$ cat config.mk
export PLATFORM = ihp-sg13g2
export DESIGN_NAME = blinker_tick_gen_flat
export DESIGN_NICKNAME = d
export VERILOG_FILES = /design/src/rtl/blinker_pkg.sv /design/src/rtl/blinker_tick_gen_if.sv /design/src/rtl/blinker_pwm_cmp.sv /design/src/rtl/blinker_tick_gen.sv /design/src/flat_wrapper.sv
export SDC_FILE = /design/constraint.sdc
export NUM_CORES = 1
export LEC_CHECK = 0
export ABC_AREA = 1
export BUFFER_PORTS_ARGS = -buffer_cell sg13g2_buf_2
export CORE_UTILIZATION = 65
export DETAILED_ROUTE_END_ITERATION = 8
export GPL_ROUTABILITY_DRIVEN = 0
export PLACE_DENSITY = 0.95
export SETUP_SLACK_MARGIN = 0.4
export SYNTH_ARGS = -nofsm -noshare
export SYNTH_HDL_FRONTEND = slang
export SYNTH_SLANG_ARGS = --single-unit
$ cat constraint.sdc
create_clock -name system1000 -period 5.5 [get_ports system1000]
set_input_delay 0.55 -clock system1000 [delete_from_list [all_inputs] [get_ports system1000]]
set_output_delay 0.55 -clock system1000 [all_outputs]
set_load 0.03 [all_outputs]
$ cat src/rtl/blinker_pkg.sv
`default_nettype none
// ---------------------------------------------------------------------------
// Module   : blinker_pkg
// Purpose  : Shared defaults and the effective-period helper for blinker_tick_gen.
// Revision : 1.0 - initial release
// ---------------------------------------------------------------------------
package blinker_pkg;

    localparam int BLINKER_WIDTH          = 26;
    localparam int BLINKER_CHANNELS       = 4;
    localparam int BLINKER_DEFAULT_PERIOD = 50 * 1024 * 1024;

    // A programmed period of zero behaves as a period of one.
    function automatic logic [31:0] blinker_eff_period(input logic [31:0] p);
        return (p == 32'd0) ? 32'd1 : p;
    endfunction

endpackage
`default_nettype wire

$ cat src/rtl/blinker_tick_gen_if.sv
`default_nettype none
// ---------------------------------------------------------------------------
// Module   : blinker_tick_gen_if
// Purpose  : Control/status bundle between a host and blinker_tick_gen.
// Revision : 1.0 - initial release
// ---------------------------------------------------------------------------
interface blinker_tick_gen_if
    import blinker_pkg::*;
#(
    parameter int WIDTH    = BLINKER_WIDTH,
    parameter int CHANNELS = BLINKER_CHANNELS
);
    logic                      en_i;
    logic                      load_i;
    logic [WIDTH-1:0]          period_i;
    logic [CHANNELS*WIDTH-1:0] duty_i;
    logic [WIDTH-1:0]          count_o;
    logic                      tick_o;
    logic                      toggle_o;
    logic [CHANNELS-1:0]       pwm_o;

    modport master (
        output en_i, load_i, period_i, duty_i,
        input  count_o, tick_o, toggle_o, pwm_o
    );

    modport slave (
        input  en_i, load_i, period_i, duty_i,
        output count_o, tick_o, toggle_o, pwm_o
    );
endinterface
`default_nettype wire

$ cat src/rtl/blinker_pwm_cmp.sv
`default_nettype none
// ---------------------------------------------------------------------------
// Module   : blinker_pwm_cmp
// Purpose  : One PWM channel: shadow/active duty pair and registered compare.
// Revision : 1.0 - initial release
// ---------------------------------------------------------------------------
module blinker_pwm_cmp
    import blinker_pkg::*;
#(
    parameter int WIDTH        = BLINKER_WIDTH,
    parameter int DEFAULT_DUTY = BLINKER_DEFAULT_PERIOD / 2
) (
    input  wire logic             system1000,
    input  wire logic             system1000_rstn,
    input  wire logic             i_clear,
    input  wire logic             i_load,
    input  wire logic             i_wrap,
    input  wire logic             i_pending,
    input  wire logic [WIDTH-1:0] i_duty,
    input  wire logic [WIDTH-1:0] i_count,
    output logic                  o_pwm
);
    localparam logic [WIDTH-1:0] c_default_duty = WIDTH'(DEFAULT_DUTY);

    logic [WIDTH-1:0] r_shadow;
    logic [WIDTH-1:0] r_active;
    logic             r_pwm;

    always_ff @(posedge system1000 or negedge system1000_rstn) begin
        if (!system1000_rstn) begin
            r_shadow <= c_default_duty;
            r_active <= c_default_duty;
            r_pwm    <= 1'b0;
        end else begin
            // A load coinciding with a wrap goes straight to the active copy.
            if (i_load && i_wrap) begin
                r_active <= i_duty;
            end else if (i_load) begin
                r_shadow <= i_duty;
            end else if (i_wrap && i_pending) begin
                r_active <= r_shadow;
            end
            r_pwm <= !i_clear && (i_count < r_active);
        end
    end

    assign o_pwm = r_pwm;

endmodule
`default_nettype wire

$ cat src/rtl/blinker_tick_gen.sv
`default_nettype none
// ---------------------------------------------------------------------------
// Module   : blinker_tick_gen
// Purpose  : Programmable-period counter with tick, toggle and CHANNELS PWM
//            outputs. Optional synchronous clear_i via BLINKER_SYNC_CLEAR_EN.
// Revision : 1.0 - initial release
// ---------------------------------------------------------------------------
module blinker_tick_gen
    import blinker_pkg::*;
#(
    parameter int WIDTH          = BLINKER_WIDTH,
    parameter int CHANNELS       = BLINKER_CHANNELS,
    parameter int DEFAULT_PERIOD = BLINKER_DEFAULT_PERIOD
) (
    input  wire logic         system1000,
    input  wire logic         system1000_rstn,
`ifdef BLINKER_SYNC_CLEAR_EN
    input  wire logic         clear_i,
`endif
    blinker_tick_gen_if.slave bus
);
    localparam logic [WIDTH-1:0] c_default_period = WIDTH'(DEFAULT_PERIOD);

    logic [WIDTH-1:0]    r_count;
    logic [WIDTH-1:0]    r_period;
    logic [WIDTH-1:0]    r_shadow_period;
    logic                r_pending;
    logic                r_tick;
    logic                r_toggle;
    logic                w_clear;
    logic                w_wrap;
    logic [WIDTH-1:0]    w_eff_period;
    logic [CHANNELS-1:0] w_pwm;

`ifdef BLINKER_SYNC_CLEAR_EN
    assign w_clear = clear_i;
`else
    assign w_clear = 1'b0;
`endif

    assign w_eff_period = WIDTH'(blinker_eff_period(32'(r_period)));
    assign w_wrap       = bus.en_i && !w_clear && (r_count == w_eff_period - WIDTH'(1));

    always_ff @(posedge system1000 or negedge system1000_rstn) begin
        if (!system1000_rstn) begin
            r_count  <= '0;
            r_tick   <= 1'b0;
            r_toggle <= 1'b0;
        end else if (w_clear) begin
            r_count  <= '0;
            r_tick   <= 1'b0;
            r_toggle <= 1'b0;
        end else begin
            if (bus.en_i) begin
                r_count <= w_wrap ? '0 : r_count + WIDTH'(1);
            end
            r_tick   <= w_wrap;
            r_toggle <= r_toggle ^ w_wrap;
        end
    end

    // Period changes only at a wrap, so the new period always starts at count 0.
    always_ff @(posedge system1000 or negedge system1000_rstn) begin
        if (!system1000_rstn) begin
            r_period        <= c_default_period;
            r_shadow_period <= c_default_period;
            r_pending       <= 1'b0;
        end else if (bus.load_i && w_wrap) begin
            r_period  <= bus.period_i;
            r_pending <= 1'b0;
        end else if (bus.load_i) begin
            r_shadow_period <= bus.period_i;
            r_pending       <= 1'b1;
        end else if (w_wrap && r_pending) begin
            r_period  <= r_shadow_period;
            r_pending <= 1'b0;
        end
    end

    generate
        for (genvar c = 0; c < CHANNELS; c++) begin : g_pwm
            blinker_pwm_cmp #(
                .WIDTH        (WIDTH),
                .DEFAULT_DUTY (DEFAULT_PERIOD / 2)
            ) u_cmp (
                .system1000      (system1000),
                .system1000_rstn (system1000_rstn),
                .i_clear         (w_clear),
                .i_load          (bus.load_i),
                .i_wrap          (w_wrap),
                .i_pending       (r_pending),
                .i_duty          (bus.duty_i[c*WIDTH +: WIDTH]),
                .i_count         (r_count),
                .o_pwm           (w_pwm[c])
            );
        end
    endgenerate

    assign bus.count_o  = r_count;
    assign bus.tick_o   = r_tick;
    assign bus.toggle_o = r_toggle;
    assign bus.pwm_o    = w_pwm;

endmodule
`default_nettype wire
$ cat src/flat_wrapper.sv
// flat-port wrapper written by rule: the top's interface ports become plain ports
module blinker_tick_gen_flat import blinker_pkg::*;
#(
    parameter int WIDTH          = BLINKER_WIDTH,
    parameter int CHANNELS       = BLINKER_CHANNELS,
    parameter int DEFAULT_PERIOD = BLINKER_DEFAULT_PERIOD
)
  (system1000, system1000_rstn, bus_en_i, bus_load_i, bus_period_i, bus_duty_i, bus_count_o, bus_tick_o, bus_toggle_o, bus_pwm_o);
  blinker_tick_gen_if #(.WIDTH(WIDTH), .CHANNELS(CHANNELS)) bus_i ();
  input  wire logic system1000;
  input  wire logic system1000_rstn;
  input wire logic [$bits(bus_i.en_i)-1:0] bus_en_i;
  input wire logic [$bits(bus_i.load_i)-1:0] bus_load_i;
  input wire logic [$bits(bus_i.period_i)-1:0] bus_period_i;
  input wire logic [$bits(bus_i.duty_i)-1:0] bus_duty_i;
  output wire logic [$bits(bus_i.count_o)-1:0] bus_count_o;
  output wire logic [$bits(bus_i.tick_o)-1:0] bus_tick_o;
  output wire logic [$bits(bus_i.toggle_o)-1:0] bus_toggle_o;
  output wire logic [$bits(bus_i.pwm_o)-1:0] bus_pwm_o;
  assign bus_i.en_i = bus_en_i;
  assign bus_i.load_i = bus_load_i;
  assign bus_i.period_i = bus_period_i;
  assign bus_i.duty_i = bus_duty_i;
  assign bus_count_o = bus_i.count_o;
  assign bus_tick_o = bus_i.tick_o;
  assign bus_toggle_o = bus_i.toggle_o;
  assign bus_pwm_o = bus_i.pwm_o;
  blinker_tick_gen #(.WIDTH(WIDTH), .CHANNELS(CHANNELS), .DEFAULT_PERIOD(DEFAULT_PERIOD)) u_core (.system1000(system1000), .system1000_rstn(system1000_rstn), .bus(bus_i));
endmodule
==> results.yml, run 1 <==
run_status:
  status: "finished clean"
yosys:
  synth_seq_cells: 293
  yosysUniqueCellTypes: 35
  syn_area_per_cell_um2: 14.0
  syn_nets: 2433
  syn_area_mm2: 0.0322
  synthTopCellsByArea: "dfrbpq_1 (45%), nand2_1 (13%), nand3_1 (8.6%)"
  synth_top_area_cell: "dfrbpq_1"
  netlist.area_leader.share_pct: 44.5
  netlist_instances: 2299
  yosysSeqAreaShare_pct: 44.5
  ys_warn_count: 1
sta:
  finClkSkew_ns: 0.0159
  max_freq_mhz: 284
  layout_setup_ws_ns: 1.98
  tightest_slew_ns: 0.369
  setup_violations: 0
  period_minus_slack_ns: 3.52
  maxSlewViolCount: 0
  finalSetupTns_ns: 0
  fin_crit_sh_pct: 64.0
  hold_viol_final: 0
  rsz0062_at_grt: "false"
  drv_fanout: 0
  relSlewSlack_pct: 85.3
clocking:
  numCtsBuffers: 46
  cts_root_buffer: "buf_8"
  path_clk_slew_ns: 0.03
  cts_tree: "done"
  cts_buffer_depth: 3
  cts_setup_buffers: 0
  cts_resized: 0
  cts_hold_buffers: 0
  cts_sinks: 293
  htreeDepth: 3
  clk_latency_ns: 0.31
worst_setup_path:
  crit_arrival_ns: 3.71
  critPathKind: "reg2reg"
  cp-start-kind: "flip-flop"
  crit_path_end_kind: "flip-flop"
  cp_slowest_stage_delay_ns: 0.31
  crit_path_max_fanout: 8
  worstPathRequired_ns: 5.69
  cpMostUsedCell: "buf_1"
  slowest_stage: "nand4_1"
detailed_routing:
  via_count: 16900
  wl_um: 71100
  wl_per_cell_um: 27.5
  antenna_left: 0
  vias_per_cell: 6.55
  first_pass_iters: 5
  drt_iter0_drc: 1561
  drc: 0
pwr:
  p_sw_share_pct: 18.9
  power_uw: 5340
  power_frac_seq_pct: 57.1
  clkPwrFrac_pct: 34.2
  p_leak_uw: 1.12
  power_frac_comb_pct: 8.7
  ir_worst_vdd_mv: 3.65
  p_int_uw: 4330
  power_per_cell_area_mw_per_mm2: 155
  switching_power_uw: 1010
grt:
  grt_remaining_overflow: 0
  grt_pass1_wl_um: 109000
  grt_pass1_vias: 16000
  antenna_found_initial: 0
  grtUsageTotal_pct: 13.8
  grt_max_degree: 9
floorplan:
  die_w_um: 258
  num_io_pins: 166
  dieArea_mm2: 0.0664
  die_h_um: 258
  fp-row-count: 58
  coreArea_mm2: 0.0487
  nWellTaps: 0
  start_util_pct: 66.1
placed_design:
  pre_cts_slack_ns: 2.15
  dp_hpwl_um: 54200
  io_buffers: 165
job:
  cap_violations: 0
layout:
  area_delta_synth_final_pct: 7.04
  fin_nets: 2720
  drive_above_1_share_pct: 13.5
  n_antenna_cell: 0
worst_hold_path:
  hold_path.class: "reg2reg"
## critical path: cells and delay by family (launching register included)
kind / cells / cell delay (ns)
DFF: 1 / 0.20
and+or+nand+nor: 17 / 2.01
buffers and inverters: 8 / 1.20
## cells in the final DEF (no fill, tap or decap), types with 2 or more instances in the layout
cell type / count
dfrbpq_1: 293
xor2_1: 7
nand3b_1: 5
buf_2: 165
a22oi_1: 40
nor2b_2: 4
inv_2: 2
a221oi_1: 9
buf_8: 10
nand4_1: 13
nor2_1: 95
buf_1: 222
buf_16: 40
and3_1: 4
and2_1: 2
inv_4: 2
nand3_1: 305
nor3_2: 4
nand2b_1: 14
nand2_2: 106
xnor2_1: 28
nor3_1: 35
nor4_1: 9
nand2_1: 562
nor2_2: 14
nor2b_1: 12
inv_1: 375
o21ai_1: 173
a21oi_1: 33
## synth_stat cells (all sizes together)
library cell	number
dfrbpq	293
nor4	10
o21ai	173
inv	380
nor3	39
a21oi	34
nand4	13
or3	1
nand3	305
nand2	668
xnor2	28
and3	4
and2	2
nand2b	14
a22oi	40
nor2b	16
nand3b	5
xor2	7
nor2	109
buf	148
a21o	1
a221oi	9
## logic make-up after synthesis
kind of cell | after synthesis | synth area share [%]
buffers and inverters | 528 | 15.5
AND/OR/NAND/NOR | 1186 | 30.8
XOR/XNOR | 35 | 1.58
flip-flops | 293 | 44.5
AO/OA/AOI/OAI | 257 | 7.64
## registers in the layout, indices dropped and copies added, names as in the netlist
register and count:
u_core.bus.count_o 26, u_core.bus.tick_o 1, u_core.bus.toggle_o 1, u_core.g_pwm.u_cmp.o_pwm 4, u_core.g_pwm.u_cmp.r_active 104, u_core.g_pwm.u_cmp.r_shadow 104, u_core.r_pending 1, u_core.r_period 26
u_core.r_shadow_period 26
## metal layers
metal	share of wire [%]	wire length [um]	GRT usage, %	up-vias
Metal1	-	-	-	8024
Metal2	49	34600	35.6	7682
Metal3	40	28600	19.7	1160
Metal4	10	7220	1.28	74
Metal5	0.92	652	0.174	-
## power groups by stage
stage                     registers, uW  clock network, uW  logic [uW]
after CTS                          3050               1820         454
after floorplan                    3070                  0         287
after detailed placement           3070                  0         450
after global routing               3050               1900         499
final                              3050               1820         462
after global placement             3060                  0         431
## metrics by stage
stage               utilization, %  area [um2]  cells  hold slack (ns)
global placement              66.6       32400   2538            0.265
global route                  70.8       34500   2588            0.288
finish                        70.8       34500   2588            0.274
detailed placement            66.6       32400   2538            0.275
CTS                           70.8       34500   2588            0.280
floorplan                        -       32200   2299            0.266
## cell type report
type	count	area, um2
Clock buffer	50	2050
Sequential cell	293	14400
Fill cell	2189	14200
Timing Repair Buffer	387	3110
Multi-Input combinational cell	1478	12900
Inverter	380	2100
## worst paths after layout
path | depth (start not counted) | slack [ns] | to | startpoint
max in group asynchronous | 7 | 3.64 | u_core.g_pwm[1].u_cmp.r_shadow[24] | system1000_rstn
worst min register to register | 1 | 0.27 | u_core.bus.toggle_o | u_core.bus.toggle_o
worst max register to register | 25 | 1.98 | u_core.g_pwm[2].u_cmp.r_active[9] | u_core.r_period[24]
worst min-delay path | 1 | 0.27 | u_core.bus.toggle_o | u_core.bus.toggle_o
min in group asynchronous | 1 | 0.48 | u_core.g_pwm[3].u_cmp.r_active[1] | system1000_rstn
worst max-delay path | 25 | 1.98 | u_core.g_pwm[2].u_cmp.r_active[9] | u_core.r_period[24]
Power figures use the tool's default switching activity.
==> run 2, diff against run 1 <==
Settings changed: CORE_UTILIZATION 65 to 55, PLACE_DENSITY 0.95 to 0.9.
Clock period 5.5 ns to 3.2 ns, I/O delays scaled along.
==> run 2 against run 1 <==
First-iteration DRC count shrank 11%. Flip-flop and latch count did not move. Sequential share of layout area down 0.78 points. Total power up 72%. Sequential power increased by 72%. Global-route usage is 1.8 points lower. Critical path type unchanged.
==> results.yml, run 2 (synthesis results as in run 1) <==
run_status:
  status: "finished clean"
floorplan:
  fp-row-count: 63
  die_h_um: 277
  coreArea_mm2: 0.0575
  die_w_um: 277
  nWellTaps: 0
  start_util_pct: 56.1
  num_io_pins: 166
  dieArea_mm2: 0.0768
clocking:
  htreeDepth: 3
  cts_sinks: 293
  clk_latency_ns: 0.30
  cts_hold_buffers: 0
  cts_buffer_depth: 3
  numCtsBuffers: 46
  cts_tree: "done"
  path_clk_slew_ns: 0.03
  cts_root_buffer: "buf_8"
layout:
  fin_cells: 2627
  register_area_mm2: 0.0144
  multiInputGateArea_mm2: 0.0129
  fin_nets: 2759
  drive_above_1_share_pct: 16.4
  n_antenna_cell: 0
  area_delta_synth_final_pct: 9.07
  reg_top3: "u_core.g_pwm.u_cmp.r_active (104), u_core.g_pwm.u_cmp.r_shadow (104)"
  final_cell_mix: "nand2_1 (561), inv_1 (375), nand3_1 (305)"
  final_common_cell: "nand2_1"
  fill_cells: 2928
grt:
  grt_max_degree: 9
  antenna_found_initial: 0
  grt_pass1_vias: 16100
  grt_pass1_wl_um: 110000
  grtUsageTotal_pct: 12.0
  grt_remaining_overflow: 0
worst_setup_path:
  path_cells: "inv_1 -> nor2_1 -> nand3b_1 -> nor2_2 -> nand2_2 -> nand4_1 -> buf_4 -> buf_1 -> buf_1 -> nand2_1 -> nand2_2 -> xnor2_1 -> nand3_1 -> nor3_2 -> nand2_1 -> nor2_2 -> nand2_2 -> nor3_2 -> buf_8 -> buf_2 -> buf_2 -> nand3_1 -> nand2_1"
  crit_path_end_kind: "flip-flop"
  crit_path_max_fanout: 8
  cp-start-kind: "flip-flop"
  r2r_cells: 23
  r2r_end: "u_core.r_period[25]"
  critPathKind: "reg2reg"
  crit_path_start: "u_core.r_period[24]"
  reg2reg_from: "u_core.r_period[24]"
  cpLargestDelayFamily: "simple AND/OR/NAND/NOR gates"
  slowest_stage: "dfrbpq_1"
  crit_arrival_ns: 3.00
  critPathBufInv: 7
  worstPathRequired_ns: 3.38
  regToRegSetupSlack_ns: 0.37
  cp_slowest_stage_delay_ns: 0.22
detailed_routing:
  wl_metal2_um: 35600
  antenna_left: 0
  vias_per_cell: 6.40
  wl_per_cell_um: 27.6
  via_count: 16800
  first_pass_iters: 5
  dr_wl_metal3_um: 29900
  drc: 0
  drt_iter0_drc: 1394
  wl_um: 72600
  metal4_length_um: 6830
sta:
  period_minus_slack_ns: 2.83
  maxSlewViolCount: 0
  hold_viol_final: 0
  drv_fanout: 0
  finClkSkew_ns: 0.00942
  fin_crit_sh_pct: 88.3
  finalSetupTns_ns: 0
  setup_violations: 0
  tightest_slew_ns: 0.295
  max_freq_mhz: 354
  rsz0062_at_grt: "false"
  relSlewSlack_pct: 88.2
pwr:
  p_leak_uw: 1.62
  power_uw: 9160
  ir_worst_vdd_mv: 10.0
  power_per_cell_area_mw_per_mm2: 261
job:
  cap_violations: 0
worst_hold_path:
  hold_end: "u_core.g_pwm[3].u_cmp.r_shadow[20]"
  hold_depth: 2
  hold_path.class: "in2reg"
  min_from: "bus_duty_i[98]"
placed_design:
  io_buffers: 165
  place_inst: 2557
  dp_hpwl_um: 55700
-- run 2: area by class of cell --
cell class                 count  share of cell area (%)
timing repair buffer         426                    10.7
sequential                   293                    40.8
clock buffer                  50                    5.83
multi-input combinational   1478                    36.7
inverter                     380                    5.96
-- run 2: worst max path at each step --
stage                                         endpoint  slack (ns)  cells past startpoint
finish                             u_core.r_period[25]        0.37                     23
global route                       u_core.r_period[25]        0.28                     25
CTS                  u_core.g_pwm[3].u_cmp.r_active[2]        0.42                     23
detailed placement           u_core.r_shadow_period[7]        0.32                     23
global placement     u_core.g_pwm[0].u_cmp.r_active[9]        0.52                     22
floorplan           u_core.g_pwm[0].u_cmp.r_shadow[21]        1.18                     24
-- run 2: per-layer routing --
layer / part of all wire [%] / GRT usage [%] / vias up
Metal5: 0.38 / 0 / -
Metal4: 9.4 / 1.08 / 36
Metal3: 41 / 18.0 / 1074
Metal2: 49 / 30.3 / 7604
Metal1: - / - / 8110
-- run 2: stage by stage --
step	hold slack (ns)	util, %	setup slack [ns]	instance area (um2)
2_1_floorplan	0.266	-	1.18	32200
5_1_grt	0.143	61.1	0.276	35200
6_report	0.173	61.1	0.374	35200
3_3_place_gp	0.277	56.8	0.524	32700
3_5_place_dp	0.281	56.8	0.324	32700
4_1_cts	0.148	60.5	0.422	34800
-- run 2: report_power, final --
group / internal, uW / switching (uW)
registers: 5140 / 112
clock network: 2040 / 1070
logic: 271 / 528
-- run 2: repair_timing --
item	in CTS	in global routing
pin swaps	1	8
setup buffers	4	16
endpoints found under the setup margin	100	248
resized for setup	0	67
==> run 3, diff against run 2 <==
Settings changed: SETUP_SLACK_MARGIN 0.4 to not set.
==> run 3 against run 2 <==
Highest routed layer unchanged. Hold slack is essentially flat. Utilization is 0.69 points lower. Count of clock-buffer cells in the layout unchanged. Final cell count fell by 0.69%. Critical path type unchanged. Total power hardly changed. Flip-flop and latch count is the same. Via count is 1.2% lower. Clock skew up 0.00083 ns.
==> results.yml, run 3 (synthesis results as in run 1) <==
run_status:
  status: "finished clean"
job:
  cap_violations: 0
worst_setup_path:
  regToRegSetupSlack_ns: 0.29
  worstPathRequired_ns: 3.38
  reg2reg_from: "u_core.r_period[16]"
  cp-start-kind: "flip-flop"
  crit_path_start: "u_core.r_period[16]"
  crit_arrival_ns: 3.09
  crit_path_end_kind: "flip-flop"
  crit_path_max_fanout: 8
  critPathKind: "reg2reg"
grt:
  grt_pass1_wl_um: 110000
  antenna_found_initial: 0
  grt_max_degree: 9
  grt_remaining_overflow: 0
  grtUsageTotal_pct: 12.0
  grt_pass1_vias: 16100
clocking:
  clk_latency_ns: 0.31
  htreeDepth: 3
  cts_tree: "done"
  cts_resized: 0
  path_clk_slew_ns: 0.03
  cts_buffer_depth: 3
  cts_hold_buffers: 0
  cts_sinks: 293
  cts_root_buffer: "buf_8"
  numCtsBuffers: 46
detailed_routing:
  first_pass_iters: 5
  drc: 0
  wl_per_cell_um: 27.3
  wl_um: 71300
  antenna_left: 0
  vias_per_cell: 6.37
  via_count: 16600
  drt_iter0_drc: 1195
layout:
  multiInputGateArea_mm2: 0.0129
  fin_nets: 2741
  final_cell_mix: "nand2_1 (562), inv_1 (375), nand3_1 (305)"
  area_delta_synth_final_pct: 7.83
  final_common_cell: "nand2_1"
  n_antenna_cell: 0
  drive_above_1_share_pct: 14.3
  reg_top3: "u_core.g_pwm.u_cmp.r_active (104), u_core.g_pwm.u_cmp.r_shadow (104)"
  register_area_mm2: 0.0144
  design_area_mm2: 0.0348
  fill_cells: 2981
floorplan:
  dieArea_mm2: 0.0768
  start_util_pct: 56.1
  coreArea_mm2: 0.0575
  die_w_um: 277
  nWellTaps: 0
  fp-row-count: 63
  num_io_pins: 166
  die_h_um: 277
sta:
  relSlewSlack_pct: 88.2
  drv_fanout: 0
  finalSetupTns_ns: 0
  period_minus_slack_ns: 2.91
  finClkSkew_ns: 0.0103
  setup_violations: 0
  max_freq_mhz: 343
  hold_viol_final: 0
  fin_crit_sh_pct: 91.0
  tightest_slew_ns: 0.297
  rsz0062_at_grt: "false"
  maxSlewViolCount: 0
worst_hold_path:
  min_from: "bus_duty_i[98]"
  hold_path.class: "in2reg"
pwr:
  power_per_cell_area_mw_per_mm2: 263
  p_leak_uw: 1.63
  ir_worst_vdd_mv: 10.3
placed_design:
  dp_hpwl_um: 55700
  io_buffers: 165
  placed_cell_area_mm2: 0.0327
run 3: metrics by stage:
stage               hold WS, ns  cells  util (%)  power, uW  worst slack (ns)
detailed placement        0.281   2557      56.8       6060             0.324
global placement          0.277   2557      56.8       6020             0.524
floorplan                 0.266   2299         -       5770              1.18
CTS                       0.148   2607      60.4       9130             0.272
finish                    0.173   2609      60.4       9160             0.287
global route              0.143   2609      60.4       9360           0.00245
run 3: final cells by class:
| cell class | instances | area share, % |
|---|---|---|
| flip-flops and latches | 293 | 41.3 |
| multi-input cells | 1478 | 37.1 |
| repair buffers | 408 | 9.68 |
| inverters | 380 | 6.03 |
| clock buffers | 50 | 5.90 |
run 3: worst paths after layout:
path	end	depth (start not counted)
worst min-delay path	u_core.g_pwm[3].u_cmp.r_shadow[20]	2
min in group asynchronous	u_core.g_pwm[3].u_cmp.r_active[7]	1
worst min register to register	u_core.g_pwm[1].u_cmp.r_shadow[1]	2
worst max register to register	u_core.g_pwm[3].u_cmp.r_active[2]	20
max in group asynchronous	u_core.g_pwm[1].u_cmp.r_active[22]	5
worst max-delay path	u_core.g_pwm[3].u_cmp.r_active[2]	20
run 3: worst max-delay path, cell delays in order (launching register included):
cell and delay (ns):
dfrbpq_1 0.23, inv_4 0.05, nand2b_1 0.05, nor2_2 0.04
nand2_1 0.03, nor2_1 0.04, nand2_2 0.05, nand3_1 0.23
nor2_2 0.12, nand3_1 0.18, nor2_1 0.14, xor2_1 0.18
nor3_1 0.19, nand2_1 0.10, nor2_2 0.24, buf_2 0.24
buf_1 0.19, buf_1 0.20, nand3_1 0.11, nand3_1 0.08
nand2_1 0.06
run 3: where the power goes:
part	switching, uW	internal [uW]	total, uW
Sequential	111	5140	5250
Clock	1070	2040	3110
Combinational	527	263	790
Total	1710	7440	9160
run 3: timing repair:
item	in CTS	in global routing
endpoints found under the setup margin	0	15
setup buffers	0	2
endpoints found under the hold margin	0	0
run 3: routing by layer:
metal   global-route usage (%)  wire length (um)  vias up  share of wire (%)
Metal1                       -                 -     8077                  -
Metal2                    30.3             35400     7519                 50
Metal3                    17.9             29800     1000                 42
Metal4                    1.06              6070       26                8.5
Metal5                       0                84        -               0.12
